===== src/rtl/reaction_round_ctrl.sv =====
// reaction_round_ctrl: round sequencer and two-player arbiter for the reaction game
//
// Arms on start, counts COUNTDOWN_TICKS tick pulses, lights GO, and awards
// the point to the first press. Rounds repeat until a player reaches
// WIN_SCORE. All outputs are registered.
//
// Ports:
//   clk            system clock
//   reset          synchronous, active-high
//   i_start        1-cycle pulse, arms a game from IDLE or OVER
//   i_tick         1-cycle pulse from the slow-time divider
//   i_p1_btn       1-cycle press pulse, player 1
//   i_p2_btn       1-cycle press pulse, player 2
//   o_active       game in progress (COUNTDOWN or GO)
//   o_go_led       high while in GO
//   o_p1_score     player 1 points
//   o_p2_score     player 2 points
//   o_winner       00 none, 01 P1, 10 P2; valid in OVER
//   o_round_done   1-cycle pulse when a round ends (point or timeout)
//
// Optional feature macro: FALSE_START_PENALTY_EN
//   defined   - a press during COUNTDOWN gives the opponent a point
//               (no point if both press together), ends the round and
//               reloads the countdown
//   undefined - presses during COUNTDOWN are ignored
module reaction_round_ctrl #(
    parameter int WIN_SCORE       = 7,
    parameter int SCORE_W         = 3,
    parameter int COUNTDOWN_TICKS = 3,
    parameter int TIMEOUT_TICKS   = 15,
    parameter int CNT_W           = 4
) (
    input  logic               clk,
    input  logic               reset,
    input  logic               i_start,
    input  logic               i_tick,
    input  logic               i_p1_btn,
    input  logic               i_p2_btn,
    output logic               o_active,
    output logic               o_go_led,
    output logic [SCORE_W-1:0] o_p1_score,
    output logic [SCORE_W-1:0] o_p2_score,
    output logic [1:0]         o_winner,
    output logic               o_round_done
);
    localparam logic [1:0] S_IDLE = 2'd0;
    localparam logic [1:0] S_CD   = 2'd1;
    localparam logic [1:0] S_GO   = 2'd2;
    localparam logic [1:0] S_OVER = 2'd3;
    localparam logic [CNT_W-1:0]   CD_LOAD = CNT_W'(COUNTDOWN_TICKS);
    localparam logic [CNT_W-1:0]   TO_LOAD = CNT_W'(TIMEOUT_TICKS);
    localparam logic [SCORE_W-1:0] WIN     = SCORE_W'(WIN_SCORE);
`ifdef FALSE_START_PENALTY_EN
    localparam logic FS_EN = 1'b1;
`else
    localparam logic FS_EN = 1'b0;
`endif
    logic [1:0]         r_state, w_state_n;
    logic [CNT_W-1:0]   r_cnt, w_cnt_n;
    logic [SCORE_W-1:0] r_p1, r_p2, w_p1_n, w_p2_n;
    logic [1:0]         r_winner, w_winner_n;
    logic               r_done, w_done_n;
    // 0: P1 holds tie priority, 1: P2 holds it
    logic               r_prio, w_prio_n;
    logic               r_active, r_go;
    logic               w_go, w_fs, w_p1_pt, w_p2_pt, w_press;

    assign w_go    = (r_state == S_GO);
    assign w_fs    = FS_EN && (r_state == S_CD);
    // In GO the press earns the point; a false start gives it to the opponent
    assign w_p1_pt = w_go ? (i_p1_btn & (~i_p2_btn | ~r_prio)) : (w_fs & i_p2_btn & ~i_p1_btn);
    assign w_p2_pt = w_go ? (i_p2_btn & (~i_p1_btn | r_prio))  : (w_fs & i_p1_btn & ~i_p2_btn);
    assign w_press = (w_go | w_fs) & (i_p1_btn | i_p2_btn);

    always_comb begin
        w_state_n  = r_state;
        w_cnt_n    = r_cnt;
        w_p1_n     = r_p1;
        w_p2_n     = r_p2;
        w_winner_n = r_winner;
        w_done_n   = 1'b0;
        w_prio_n   = r_prio;
        case (r_state)
            S_IDLE, S_OVER: begin
                if (i_start) begin
                    w_state_n  = S_CD;
                    w_cnt_n    = CD_LOAD;
                    w_p1_n     = '0;
                    w_p2_n     = '0;
                    w_winner_n = 2'b00;
                end
            end
            S_CD, S_GO: begin
                if (w_press) begin
                    w_p1_n    = r_p1 + SCORE_W'(w_p1_pt);
                    w_p2_n    = r_p2 + SCORE_W'(w_p2_pt);
                    w_done_n  = 1'b1;
                    w_state_n = S_CD;
                    w_cnt_n   = CD_LOAD;
                    if (w_go && i_p1_btn && i_p2_btn)
                        w_prio_n = ~r_prio;
                    if (w_p1_n == WIN) begin
                        w_state_n  = S_OVER;
                        w_winner_n = 2'b01;
                    end else if (w_p2_n == WIN) begin
                        w_state_n  = S_OVER;
                        w_winner_n = 2'b10;
                    end
                end else if (i_tick) begin
                    if (r_cnt != CNT_W'(1)) begin
                        w_cnt_n = r_cnt - CNT_W'(1);
                    end else if (w_go) begin
                        w_state_n = S_CD;
                        w_cnt_n   = CD_LOAD;
                        w_done_n  = 1'b1;
                    end else begin
                        w_state_n = S_GO;
                        w_cnt_n   = TO_LOAD;
                    end
                end
            end
            default: w_state_n = S_IDLE;
        endcase
    end

    always_ff @(posedge clk) begin
        if (reset) begin
            r_state  <= S_IDLE;
            r_cnt    <= '0;
            r_p1     <= '0;
            r_p2     <= '0;
            r_winner <= 2'b00;
            r_done   <= 1'b0;
            r_prio   <= 1'b0;
            r_active <= 1'b0;
            r_go     <= 1'b0;
        end else begin
            r_state  <= w_state_n;
            r_cnt    <= w_cnt_n;
            r_p1     <= w_p1_n;
            r_p2     <= w_p2_n;
            r_winner <= w_winner_n;
            r_done   <= w_done_n;
            r_prio   <= w_prio_n;
            r_active <= (w_state_n == S_CD) || (w_state_n == S_GO);
            r_go     <= (w_state_n == S_GO);
        end
    end

    assign o_active     = r_active;
    assign o_go_led     = r_go;
    assign o_p1_score   = r_p1;
    assign o_p2_score   = r_p2;
    assign o_winner     = r_winner;
    assign o_round_done = r_done;
endmodule


===== config.mk =====
export PLATFORM = ihp-sg13g2
export DESIGN_NAME = reaction_round_ctrl
export DESIGN_NICKNAME = d
export VERILOG_FILES = /design/src/rtl/reaction_round_ctrl.sv
export SDC_FILE = /design/constraint.sdc
export NUM_CORES = 1
export LEC_CHECK = 0
export ABC_AREA = 1
export ABC_CLOCK_PERIOD_IN_PS = 1200
export BUFFER_PORTS_ARGS = -buffer_cell sg13g2_buf_4
export CAP_MARGIN = 30
export CORE_MARGIN = 35
export CORE_UTILIZATION = 35
export DETAILED_ROUTE_END_ITERATION = 8
export HOLD_SLACK_MARGIN = 0.03
export PLACE_DENSITY_LB_ADDON = 0.1
export REMOVE_ABC_BUFFERS = 1
export SETUP_SLACK_MARGIN = 0.5
export SLEW_MARGIN = 15
export SYNTH_ARGS = -nofsm -noshare
export SYNTH_HDL_FRONTEND = slang
export SYNTH_SLANG_ARGS = --single-unit

===== constraint.sdc =====
create_clock -name clk -period 1.2 [get_ports clk]
set_clock_uncertainty 0.1 [all_clocks]
set_input_delay 0.06 -clock clk [delete_from_list [all_inputs] [get_ports clk]]
set_output_delay 0.06 -clock clk [all_outputs]
set_load 0.02 [all_outputs]

===== ihp-sg13g2_excerpts/config.mk =====
# Excerpt of ihp-sg13g2/config.mk
# The design's config.mk overrides what is set with ?=.
export DONT_USE_CELLS += \
sg13g2_lgcp_1 \
sg13g2_sighold \
sg13g2_slgcp_1 \
sg13g2_dfrbp_2
export CORE_MARGIN ?= 17.5
export PLACE_DENSITY ?= 0.65
export MIN_ROUTING_LAYER    ?= Metal2
export MAX_ROUTING_LAYER    ?= Metal5

===== ihp-sg13g2_excerpts/tech.lef =====
# Excerpt of ihp-sg13g2/lef/sg13g2_tech.lef
LAYER Metal1
  TYPE ROUTING ;
  DIRECTION HORIZONTAL ;
  PITCH 0.42 ;
  WIDTH 0.16 ;
END Metal1
LAYER Metal2
  TYPE ROUTING ;
  DIRECTION VERTICAL ;
  PITCH 0.48 ;
  WIDTH 0.20 ;
END Metal2
LAYER Metal3
  TYPE ROUTING ;
  DIRECTION HORIZONTAL ;
  PITCH 0.42 ;
  WIDTH 0.20 ;
END Metal3
LAYER Metal4
  TYPE ROUTING ;
  DIRECTION VERTICAL ;
  PITCH 0.48 ;
  WIDTH 0.20 ;
END Metal4
LAYER Metal5
  TYPE ROUTING ;
  DIRECTION HORIZONTAL ;
  PITCH 0.42 ;
  WIDTH 0.20 ;
END Metal5
# Excerpt of ihp-sg13g2/lef/sg13g2_stdcell.lef
SITE CoreSite
  CLASS CORE ;
  SIZE 0.48 BY 3.78 ;
END CoreSite

===== ihp-sg13g2_excerpts/setRC.tcl =====
# Excerpt of ihp-sg13g2/setRC.tcl
# kohm/um and pF/um, for estimates until the routed wires are extracted.
set_layer_rc -layer Metal2 -resistance 2.53519E-03 -capacitance 1.69121E-04
set_layer_rc -layer Metal3 -resistance 1.54329E-03 -capacitance 1.82832E-04
set_layer_rc -layer Metal4 -resistance 6.31424E-04 -capacitance 1.66454E-04
set_layer_rc -layer Metal5 -resistance 6.84051E-04 -capacitance 8.57431E-05
set_wire_rc -signal -resistance 2.07259E-03 -capacitance 1.73072E-04
set_wire_rc -clock -resistance 2.48603E-03 -capacitance 1.44812E-04

===== ihp-sg13g2_excerpts/cells.lib =====
/* Parts of the Liberty data used for synthesis and timing (excerpt, values as in the source). It
   holds, for a selection of cell families, the type with the most total area after synthesis of run
   1. Some cells of the worst setup path after layout of run 1 are included. Delay tables are given
   for some arcs of that path, cut to the rows and columns near its slews and loads. Everything else
   is left out. */
/* ihp-sg13g2/lib/sg13g2_stdcell_typ_1p20V_25C.lib */
library (sg13g2_stdcell_typ_1p20V_25C) {
  delay_model : table_lookup;
  capacitive_load_unit (1,pf);
  leakage_power_unit : "1pW";
  time_unit : "1ns";
  voltage_unit : "1V";
  nom_temperature : 25;
  nom_voltage : 1.2;
  operating_conditions (sg13g2_stdcell_typ_1p20V_25C) {
    process : 1;
    temperature : 25;
    voltage : 1.2;
  }
  lu_table_template (TIMING_DELAY_7x7ds1) {
    variable_1 : input_net_transition;
    variable_2 : total_output_net_capacitance;
  }
  cell (sg13g2_a21oi_1) {
    area : 9.072;
    cell_leakage_power : 114.477;
    pin (Y) {
      direction : "output";
      function : "!((A1*A2)+B1)";
      timing () {
        related_pin : "A2";
        timing_sense : negative_unate;
        timing_type : combinational;
        cell_fall (TIMING_DELAY_7x7ds1) {
          index_1 ("0.0966, 0.174");
          index_2 ("0.001, 0.0234");
          values ( \
            "0.0725252, 0.175583", \
            "0.0914559, 0.207923" \
          );
        }
      }
    }
    pin (A1) {
      direction : "input";
      capacitance : 0.00301392;
      rise_capacitance : 0.00298592;
      fall_capacitance : 0.00304192;
    }
    pin (A2) {
      direction : "input";
      capacitance : 0.00304949;
      rise_capacitance : 0.00309582;
      fall_capacitance : 0.00300316;
    }
    pin (B1) {
      direction : "input";
      capacitance : 0.00287829;
      rise_capacitance : 0.0029488;
      fall_capacitance : 0.00280779;
    }
  }
  cell (sg13g2_buf_2) {
    area : 9.072;
    pin (X) {
      direction : "output";
      function : "A";
      timing () {
        related_pin : "A";
        timing_sense : positive_unate;
        timing_type : combinational;
        cell_rise (TIMING_DELAY_7x7ds1) {
          index_1 ("0.0186, 0.0966, 0.174, 0.3294");
          index_2 ("0.001, 0.0468");
          values ( \
            "0.0560683, 0.126202", \
            "0.0935084, 0.164723", \
            "0.117733, 0.190429", \
            "0.152792, 0.229717" \
          );
        }
      }
    }
    pin (A) {
      direction : "input";
      capacitance : 0.00261926;
      rise_capacitance : 0.002663;
      fall_capacitance : 0.00257552;
    }
  }
  cell (sg13g2_dfrbpq_1) {
    area : 48.9888;
    cell_leakage_power : 510.516;
    pin (Q) {
      direction : "output";
      function : "IQ";
    }
    pin (CLK) {
      direction : "input";
      capacitance : 0.00276968;
      rise_capacitance : 0.00296935;
      fall_capacitance : 0.00253673;
    }
    pin (D) {
      direction : "input";
      capacitance : 0.00141962;
      rise_capacitance : 0.00140953;
      fall_capacitance : 0.00142972;
    }
    pin (RESET_B) {
      direction : "input";
      capacitance : 0.00508666;
      rise_capacitance : 0.00509659;
      fall_capacitance : 0.00507838;
    }
    ff (IQ,IQN) {
      clear : "RESET_B'";
      clocked_on : "CLK";
      next_state : "D";
    }
  }
  cell (sg13g2_inv_2) {
    area : 7.2576;
    pin (Y) {
      direction : "output";
      function : "!(A)";
      timing () {
        related_pin : "A";
        timing_sense : negative_unate;
        timing_type : combinational;
        cell_fall (TIMING_DELAY_7x7ds1) {
          index_1 ("0.0186, 0.0966, 0.174");
          index_2 ("0.001, 0.0468, 0.078");
          values ( \
            "0.0173028, 0.0716669, 0.106156", \
            "0.0342181, 0.117249, 0.15504", \
            "0.0429622, 0.15119, 0.195612" \
          );
        }
      }
    }
    pin (A) {
      direction : "input";
      capacitance : 0.00567488;
      rise_capacitance : 0.0057764;
      fall_capacitance : 0.00557335;
    }
  }
  cell (sg13g2_nand2_1) {
    area : 7.2576;
    cell_leakage_power : 81.2456;
    pin (Y) {
      direction : "output";
      function : "!(A*B)";
    }
    pin (A) {
      direction : "input";
      capacitance : 0.00288593;
      rise_capacitance : 0.00292764;
      fall_capacitance : 0.00284422;
    }
    pin (B) {
      direction : "input";
      capacitance : 0.00297812;
      rise_capacitance : 0.00309603;
      fall_capacitance : 0.0028602;
    }
  }
  cell (sg13g2_nor2_1) {
    area : 7.2576;
    cell_leakage_power : 82.9235;
    pin (Y) {
      direction : "output";
      function : "!(A+B)";
    }
    pin (A) {
      direction : "input";
      capacitance : 0.00304068;
      rise_capacitance : 0.00301218;
      fall_capacitance : 0.00306918;
    }
    pin (B) {
      direction : "input";
      capacitance : 0.00291906;
      rise_capacitance : 0.00299277;
      fall_capacitance : 0.00284534;
    }
  }
  cell (sg13g2_nor2_2) {
    area : 10.8864;
    pin (Y) {
      direction : "output";
      function : "!(A+B)";
      timing () {
        related_pin : "A";
        timing_sense : negative_unate;
        timing_type : combinational;
        cell_rise (TIMING_DELAY_7x7ds1) {
          index_1 ("0.0186, 0.0966, 0.174");
          index_2 ("0.001, 0.0234");
          values ( \
            "0.0393946, 0.106203", \
            "0.0627281, 0.136898", \
            "0.0745904, 0.16073" \
          );
        }
      }
    }
    pin (A) {
      direction : "input";
      capacitance : 0.00580332;
      rise_capacitance : 0.0057576;
      fall_capacitance : 0.00584904;
    }
    pin (B) {
      direction : "input";
      capacitance : 0.00560432;
      rise_capacitance : 0.00575112;
      fall_capacitance : 0.00545751;
    }
  }
}

-- Cells and area after synthesis of run 1, for the excerpt's cell types
- cells by type (cell type ; number ; total area (um^2)):
    dfrbpq_1 ; 18 ; 881.8
    nand2_1 ; 25 ; 181.4
    nor2_1 ; 16 ; 116.1
    a21oi_1 ; 12 ; 108.9
    nor2_2 ; 1 ; 10.9
    inv_2 ; 1 ; 7.3
    other types (15) ; 58 ; 486.2
    all cells ; 131 ; 1792.6

-- Worst setup path after layout of run 1, arc by arc
Loads are pin plus wire capacitance. Wire resistance can move a delay away from a plain table lookup.
- path kind: flip-flop to flip-flop
- clock arrival at the launching flip-flop: 0.1883 ns
- arc by arc (cell type ; arc ; edges ; input wire delay (ns) ; input transition (ns) ; load (pF) ; cell delay (ns)):
    dfrbpq_2 ; CLK -> Q ; rise -> rise ; 0.0000 ; 0.0401 ; 0.0280 ; 0.2200
    xnor2_1 ; B -> Y ; rise -> rise ; 0.0001 ; 0.0680 ; 0.0098 ; 0.1189
    inv_2 ; A -> Y ; rise -> fall ; 0.0001 ; 0.1112 ; 0.0173 ; 0.0670
    nor2_2 ; A -> Y ; fall -> rise ; 0.0000 ; 0.0476 ; 0.0170 ; 0.0978
    inv_2 ; A -> Y ; rise -> fall ; 0.0002 ; 0.0864 ; 0.0113 ; 0.0499
    o21ai_1 ; B1 -> Y ; fall -> rise ; 0.0001 ; 0.0338 ; 0.0063 ; 0.0501
    buf_2 ; A -> X ; rise -> rise ; 0.0001 ; 0.0985 ; 0.0358 ; 0.1475
    inv_4 ; A -> Y ; rise -> fall ; 0.0009 ; 0.0831 ; 0.0162 ; 0.0424
    o21ai_1 ; B1 -> Y ; fall -> rise ; 0.0001 ; 0.0282 ; 0.0071 ; 0.0509
    a21oi_1 ; A2 -> Y ; rise -> fall ; 0.0000 ; 0.1088 ; 0.0032 ; 0.0861
- arrival time: 1.1206 ns
- data required time: 1.1671 ns
- slack: 0.0465 ns

==> results by group, run 1 <==
Timing
  – Final hold vios: 0
  – Least-Margin Pin Slew: 0.188 ns
  – Final worst slack: 0.0465 ns
  – Fin. max-slew vios: 0
  – Final worst path period need: 1.15 ns
  – RSZ-0062 raised after global routing: yes
  – Highest clock rate: 867 MHz
  – Worst relative slew slack: 92.5%
  – Max-fanout violation count: 0
  – Setup TNS: 0 ns
  – Setup violators final: 0
  – Tcrit/Tclk final: 96.1%

Pwr
  – Switching share of power: 19.7%
  – Clock power share: 21.9%
  – Pwr dens: 505 nW/um2
  – Int Pwr: 1.08 mW
  – Total Power: 1.35 mW
  – Leak Pwr: 150 nW
  – Max IR drop VDD: 7360 uV
  – Gate power share: 13.7%
  – Sequential power share: 64.4%
  – Switch Pwr: 0.266 mW

Routing
  – Initial DRC count: 43
  – Routed wire length: 4000 um
  – Drt pass-1 iters: 4
  – Avg WL per Cell: 20.0 um
  – DRC: 0
  – Vias per std cell: 4.99
  – Final ANT Viol Nets: 0
  – Via count: 998

Clock network
  – H-tree levels: 2
  – CTS clock-pin slew for the worst setup and hold paths: 0.04 ns
  – CTS Sinks: 18
  – TritonCTS clock tree: done
  – Number of buffers created by CTS: 5
  – Clk buf depth: 2
  – CTS Root Cell: buf_4
  – Worst skew pair latency: 0.19 ns

Placed design
  – Pre-CTS WS: -0.00617 ns
  – RePlAce Congestion: 0.476
  – Input/output buffers: 16
  – Placed Cells: 170
  – Detailed Place HPWL: 2920 um

Die
  – Core area: 4870 um2
  – Die span in x: 142 um
  – Initial Utilization: 36.8%
  – Full die area: 20,000 um2
  – Core Rows: 18
  – Die height: 142 um
  – # IOs: 17
  – Tap cells: 0

Global route
  – Antenna violations before repair: 0
  – GRT Resource Usage Total: 2.71%
  – Gr ovfl total: 0
  – Vias in the first global route: 976
  – First-pass GRT wire length: 5890 um
  – Largest net degree at the start of global routing: 8

Final layout
  – Fin util: 54.9%
  – Share of cells above drive strength 1: 38.5%
  – Post-route insts no fill: 200
  – ANT cells: 0
  – Layout Nets: 206
  – Layout Area Growth over Synthesis: 49.1%

Setup path
  – Slowest CP cell: dfrbpq_2
  – Buf/Inv on CP: 4
  – Crit. End Element: register
  – Max incr delay on CP: 0.22 ns
  – Cell Chain, Critical Path: xnor2_1 -> inv_2 -> nor2_2 -> inv_2 -> o21ai_1 -> buf_2 -> inv_4 -> o21ai_1 -> a21oi_1
  – Crit path max-delay family: buffers and inverters
  – CP arrival: 1.12 ns
  – Critical path type: reg -> reg
  – CP startpoint kind: register
  – Largest fanout on the critical path: 5
  – Data required, critical path: 1.17 ns

Hold path
  – Hold Path Class: in -> reg

Logic synthesis
  – Number of library cell types mapped by synthesis: 21
  – Register bit total from synthesis: 18
  – Seq/Total Area, Yosys: 49.2%
  – Synth warnings: 1
  – Cell count after synthesis: 131
  – Cell Area, Synth: 1790 um2
  – Syn_area_per_cell: 13.7 um2

Outcome
  – Status: complete, no violations

Run
  – Max-cap violation count: 0
-- worst reg2reg max path, stage by stage (launching register included) --
cell and delay [ns]:
dfrbpq_2 0.22, xnor2_1 0.12, inv_2 0.07, nor2_2 0.10, inv_2 0.05, o21ai_1 0.05, buf_2 0.15, inv_4 0.04
o21ai_1 0.05, a21oi_1 0.09
-- stage by stage --
step | hold slack [ns] | instance area [um2]
after CTS | 0.0291 | 2480
after floorplan | 0.0127 | 1910
final | 0.0481 | 2670
after global placement | 0.131 | 2190
after global routing | 0.0451 | 2670
after detailed placement | 0.132 | 2190
-- layout make-up --
type                       count  area, um2
fill                         294       2190
sequential                    18        896
multi-input combinational     90        895
timing repair buffer          46        519
inverter                      21        149
tie                           18        131
clock buffer                   5       72.6
clock inverter                 2       10.9
-- kinds of logic (layout without fill, tap and decap cells) --
group	Yosys count	in the layout	synth area share, %
compound gates	20	20	10.2
xor+xnor	4	4	3.24
buf+inv	22	74	7.19
flops	18	18	49.2
other cells	1	18	0.405
simple gates	66	66	29.8
-- timing repair --
action / CTS / global route
setup endpoints to repair: 20 / 23
cloned: 0 / 0
setup buffers: 15 / 7
endpoints found under the hold margin: 7 / 0
pin swaps: 11 / 18
resized for setup: 25 / 33
hold buffers: 1 / 0
-- synthesized netlist by cell type --
cell      instances  area [um2]
nor3_1            5        45.4
nand2_2           1        10.9
nand4_1           3        32.7
tiehi             1        7.26
xnor2_1           2        29.0
buf_1             1        7.26
inv_4             1        10.9
a22oi_1           1        10.8
nand3_1           9        81.6
nand2_1          25         181
a21oi_1          12         109
nor2_1           16         116
xor2_1            2        29.0
nor2_2            1        10.9
dfrbpq_1         18         882
o21ai_1           7        63.5
inv_1            19         103
and2_1            2        18.1
nor2b_1           2        18.1
inv_2             1        7.26
nand2b_1          2        18.1
-- state kept, by name, indices dropped and copies added, names as in the netlist --
register	count
r_state	2
o_winner	2
o_go_led	1
r_prio	1
o_active	1
o_p2_score	3
o_round_done	1
o_p1_score	3
r_cnt	4
-- power groups by stage --
| stage | Clock, mW | Combinational, mW | Sequential [mW] |
|---|---|---|---|
| after global routing | 0.336 | 0.203 | 0.869 |
| after global placement | 0 | 0.136 | 0.874 |
| final | 0.296 | 0.185 | 0.869 |
| after floorplan | 0 | 0.0879 | 0.873 |
| after CTS | 0.312 | 0.161 | 0.866 |
| after detailed placement | 0 | 0.136 | 0.874 |
-- per-layer routing --
metal | global-route usage (%) | share of wire (%) | vias up | wire length (um)
Metal5 | 0 | 0 | - | 0
Metal4 | 0 | 3.1 | 0 | 125
Metal3 | 4.16 | 40 | 17 | 1600
Metal2 | 7.01 | 57 | 424 | 2280
Metal1 | - | - | 557 | -
-- worst paths after layout --
path              startpoint     endpoint  slack (ns)  cells after the start
setup / recovery  r_state[1]     r_cnt[1]        0.05                      9
hold / removal         reset  o_winner[0]        0.05                      4
setup reg to reg  r_state[1]     r_cnt[1]        0.05                      9
hold reg to reg     r_cnt[3]     r_cnt[3]        0.22                      2
-- cell usage in the layout (no fill, tap or decap), drive strengths merged --
cell | Yosys | final
nand2 | 26 | 26
xor2 | 2 | 2
tiehi | 1 | 18
nand2b | 2 | 2
a21oi | 12 | 12
xnor2 | 2 | 2
nand3 | 9 | 9
buf | 1 | 50
inv | 21 | 23
dfrbpq | 18 | 18
nor2b | 2 | 2
dlygate4sd3 | 0 | 1
and2 | 2 | 2
nor2 | 17 | 17
o21ai | 7 | 7
a22oi | 1 | 1
nand4 | 3 | 3
nor3 | 5 | 5
(Power assumes the default switching activity.)
==> run 2, diff against run 1 <==
--- a/config.mk
+++ b/config.mk
@@ -5,7 +5,7 @@
 export SDC_FILE = /design/constraint.sdc
 export NUM_CORES = 1
 export LEC_CHECK = 0
-export ABC_AREA = 1
+export ABC_AREA = 0
 export ABC_CLOCK_PERIOD_IN_PS = 1200
 export BUFFER_PORTS_ARGS = -buffer_cell sg13g2_buf_4
 export CAP_MARGIN = 30
==> results by group, run 2 <==
Outcome
  – Status: complete, no violations (unchanged)

Logic synthesis
  – Top post-synthesis cells by area: dfrbpq_1 44%, o21ai_1 6.3%, nor2_1 5.8% (was dfrbpq_1 49%, nand2_1 10%, nor2_1 6.5%)
  – Cell count after synthesis: 134 (was 131)
  – Cell Area, Synth: 2020 um2 (was 1790 um2)
  – Seq/Total Area, Yosys: 43.7% (was 49.2%)
  – Number of library cell types mapped by synthesis: 29 (was 21)
  – Synth top area share: 43.7% (was 49.2%)
  – Register bit total from synthesis: 18 (unchanged)
  – Syn_area_per_cell: 15.0 um2 (was 13.7 um2)
  – Synth warnings: 1 (unchanged)
  – Top-count cell post-synth: dfrbpq_1 (was nand2_1)
  – Area leader, netlist: dfrbpq_1 (unchanged)
  – Primary FF master, synth: dfrbpq_1 (unchanged)
  – Synth top cells by count: 18 x dfrbpq_1, 16 x nor2_1, 14 x o21ai_1 (was 25 x nand2_1, 19 x inv_1, 18 x dfrbpq_1)

Clock network
  – CTS Sinks: 18 (unchanged)
  – TritonCTS clock tree: done (unchanged)
  – CTS Root Cell: buf_4 (unchanged)
  – Clk buf depth: 2 (unchanged)
  – Number of buffers created by CTS: 5 (unchanged)
  – H-tree levels: 2 (unchanged)
  – CTS clock-pin slew for the worst setup and hold paths: 0.04 ns (about the same)
  – CTS hold repair buffers: 1 (unchanged)
  – Worst skew pair latency: 0.19 ns (about the same)

Setup path
  – Largest fanout on the critical path: 4 (was 5)
  – Cell Chain, Critical Path: nor2b_2 -> and3_2 -> mux2_2 -> o21ai_1 -> o21ai_1 (was xnor2_1 -> inv_2 -> nor2_2 -> inv_2 -> o21ai_1 -> buf_2 -> inv_4 -> o21ai_1 -> a21oi_1)
  – CP most frequent cell: o21ai_1
  – Crit. End Element: register (unchanged)
  – CP startpoint kind: register (unchanged)
  – R2r startpoint: r_state[1] (unchanged)
  – CP arrival: 1.13 ns (was 1.12 ns)
  – Slowest CP cell: dfrbpq_2 (unchanged)
  – Max incr delay on CP: 0.20 ns (was 0.22 ns)
  – Crit path launch: r_state[1] (unchanged)
  – Data required, critical path: 1.16 ns (was 1.17 ns)
  – Critical path type: reg -> reg (unchanged)

Final layout
  – Share of cells above drive strength 1: 31.1% (was 38.5%)
  – Max reg flops: 4 (unchanged)
  – Layout Area Growth over Synthesis: 38.7% (was 49.1%)
  – Layout Nets: 202 (was 206)
  – Fin util: 51.3% (was 54.9%)
  – Commonest cells after routing, fill and taps aside: 18 x tiehi, 17 x buf_4, 17 x buf_1 (was 22 x buf_1, 19 x buf_4, 18 x tiehi)
  – Design area: 2800 um2 (was 2670 um2)
  – Post-route insts no fill: 196 (was 200)
  – Most common cell after layout, fill and taps aside: tiehi (was buf_1)
  – Top reg by flops: r_cnt (unchanged)
  – ANT cells: 0 (unchanged)

Timing
  – Highest clock rate: 857 MHz (was 867 MHz)
  – RSZ-0062 raised after global routing: yes (unchanged)
  – Fin. max-slew vios: 0 (unchanged)
  – Max-fanout violation count: 0 (unchanged)
  – Tcrit/Tclk final: 97.2% (was 96.1%)
  – Least-Margin Pin Slew: 0.181 ns (was 0.188 ns)
  – Final worst path period need: 1.17 ns (was 1.15 ns)
  – Final worst slack: 0.0337 ns (was 0.0465 ns)
  – Setup violators final: 0 (unchanged)
  – Worst relative slew slack: 92.8% (was 92.5%)
  – Final hold vios: 0 (unchanged)

Die
  – Core area: 5450 um2 (was 4870 um2)
  – Tap cells: 0 (unchanged)
  – Initial Utilization: 37.0% (was 36.8%)
  – Die span in x: 146 um (was 142 um)
  – Core Rows: 19 (was 18)
  – Die height: 146 um (was 142 um)
  – Full die area: 21,300 um2 (was 20,000 um2)
  – # IOs: 17 (unchanged)

Routing
  – Initial DRC count: 43 (unchanged)
  – Final ANT Viol Nets: 0 (unchanged)
  – Drt pass-1 iters: 4 (unchanged)
  – Vias per std cell: 5.24 (was 4.99)
  – DRC: 0 (unchanged)
  – Avg WL per Cell: 20.9 um (was 20.0 um)
  – Routed length on Metal4: 94 um (was 125 um)
  – Routed wire length: 4100 um (was 4000 um)
  – Detailed-routed wire length on Metal3: 1910 um (was 1600 um)
  – Via count: 1,028 (was 998)
  – DRT Metal2 WL: 2100 um (was 2280 um)

Placed design
  – Placed Cells: 174 (was 170)
  – RePlAce Congestion: 0.467 (was 0.476)
  – Pre-CTS WS: -0.0309 ns (was -0.00617 ns)
  – Detailed Place HPWL: 3080 um (was 2920 um)
  – Input/output buffers: 16 (unchanged)
  – Placed cell area: 2390 um2 (was 2190 um2)

Global route
  – GRT Resource Usage Total: 2.60% (was 2.71%)
  – Gr ovfl total: 0 (unchanged)
  – First-pass GRT wire length: 6160 um (was 5890 um)
  – GR Util Metal4: 0% (unchanged)
  – Antenna violations before repair: 0 (unchanged)
  – Largest net degree at the start of global routing: 9 (was 8)
  – GR peak layer: Metal2 (unchanged)
  – Vias in the first global route: 1,023 (was 976)
  – Metal3 GRT Util: 4.55% (was 4.16%)
  – Metal2 Track Usage GR: 6.01% (was 7.01%)

Pwr
  – Pwr dens: 474 nW/um2 (was 505 nW/um2)
  – Total Power: 1.33 mW (was 1.35 mW)
  – Leak Pwr: 184 nW (was 150 nW)
  – Max IR drop VDD: 2510 uV (was 7360 uV)

Hold path
  – Hold Path Class: in -> reg (unchanged)
  – HP Start: i_tick (was reset)

Run
  – Max-cap violation count: 0 (unchanged)
==> run 2: changes by cell type in the layout (fill, tap and decap cells not counted), moves of 5 or more <==
cell     previous run  this run
inv_2               7         0
nor2_2              8         3
nand2_2            14         5
o21ai_1             7        14
buf_1              22        17
a21o_1              0         5
==> run 2: final timing paths <==
path / end / slack [ns] / cells past startpoint
worst min-delay path: o_round_done / 0.01 / 3
worst min register to register: o_winner[0] / 0.21 / 2
worst max register to register: r_state[1] / 0.03 / 5
worst max-delay path: r_state[1] / 0.03 / 5
==> run 2: critical path, delay by kind of cell (launching register included) <==
family | cells | cell delay (ns)
simple gates | 2 | 0.34
flops | 1 | 0.20
mux | 1 | 0.20
compound gates | 2 | 0.20
==> run 2: timing repair <==
item / 4_1_cts / 5_1_grt
setup buffers: 12 / 2
pin swaps: 15 / 8
resized for setup: 20 / 20
setup endpoints to repair: 23 / 23
hold endpoints to repair: 3 / 3
==> run 2: cells by family (layout without fill, tap and decap cells) <==
family	Yosys count	in the layout	share of synthesized area, %
AO/OA/AOI/OAI	30	30	15.0
XOR/XNOR	5	5	3.60
buffers and inverters	11	56	5.22
flip-flops	18	18	43.7
multiplexers	3	3	2.88
other	1	18	0.360
AND/OR/NAND/NOR	66	66	29.2
==> run 2: where the power goes <==
group	internal, mW	switching [mW]
Combinational	0.0815	0.0901
Clock	0.158	0.144
Sequential	0.840	0.0122
Total	1.08	0.246
==> run 2: final cells by class <==
class / count / area (um2)
clock buffer: 5 / 72.6
multi-input combinational: 104 / 1080
clock inverter: 2 / 10.9
sequential: 18 / 898
tie: 18 / 131
inverter: 6 / 32.7
fill: 324 / 2650
timing repair buffer: 43 / 570
==> run 2: stage by stage <==
stage / TNS, ns / hold slack, ns
floorplan: -0.127 / 0.0158
global placement: 0 / 0.131
detailed placement: -0.0309 / 0.132
CTS: 0 / 0.00945
global route: -0.118 / 0.0223
finish: 0 / 0.0134
==> run 2: metal layers <==
layer / vias up / part of all wire [%]
Metal1: 573 / -
Metal2: 441 / 51
Metal3: 14 / 47
Metal4: 0 / 2.3
Metal5: - / 0
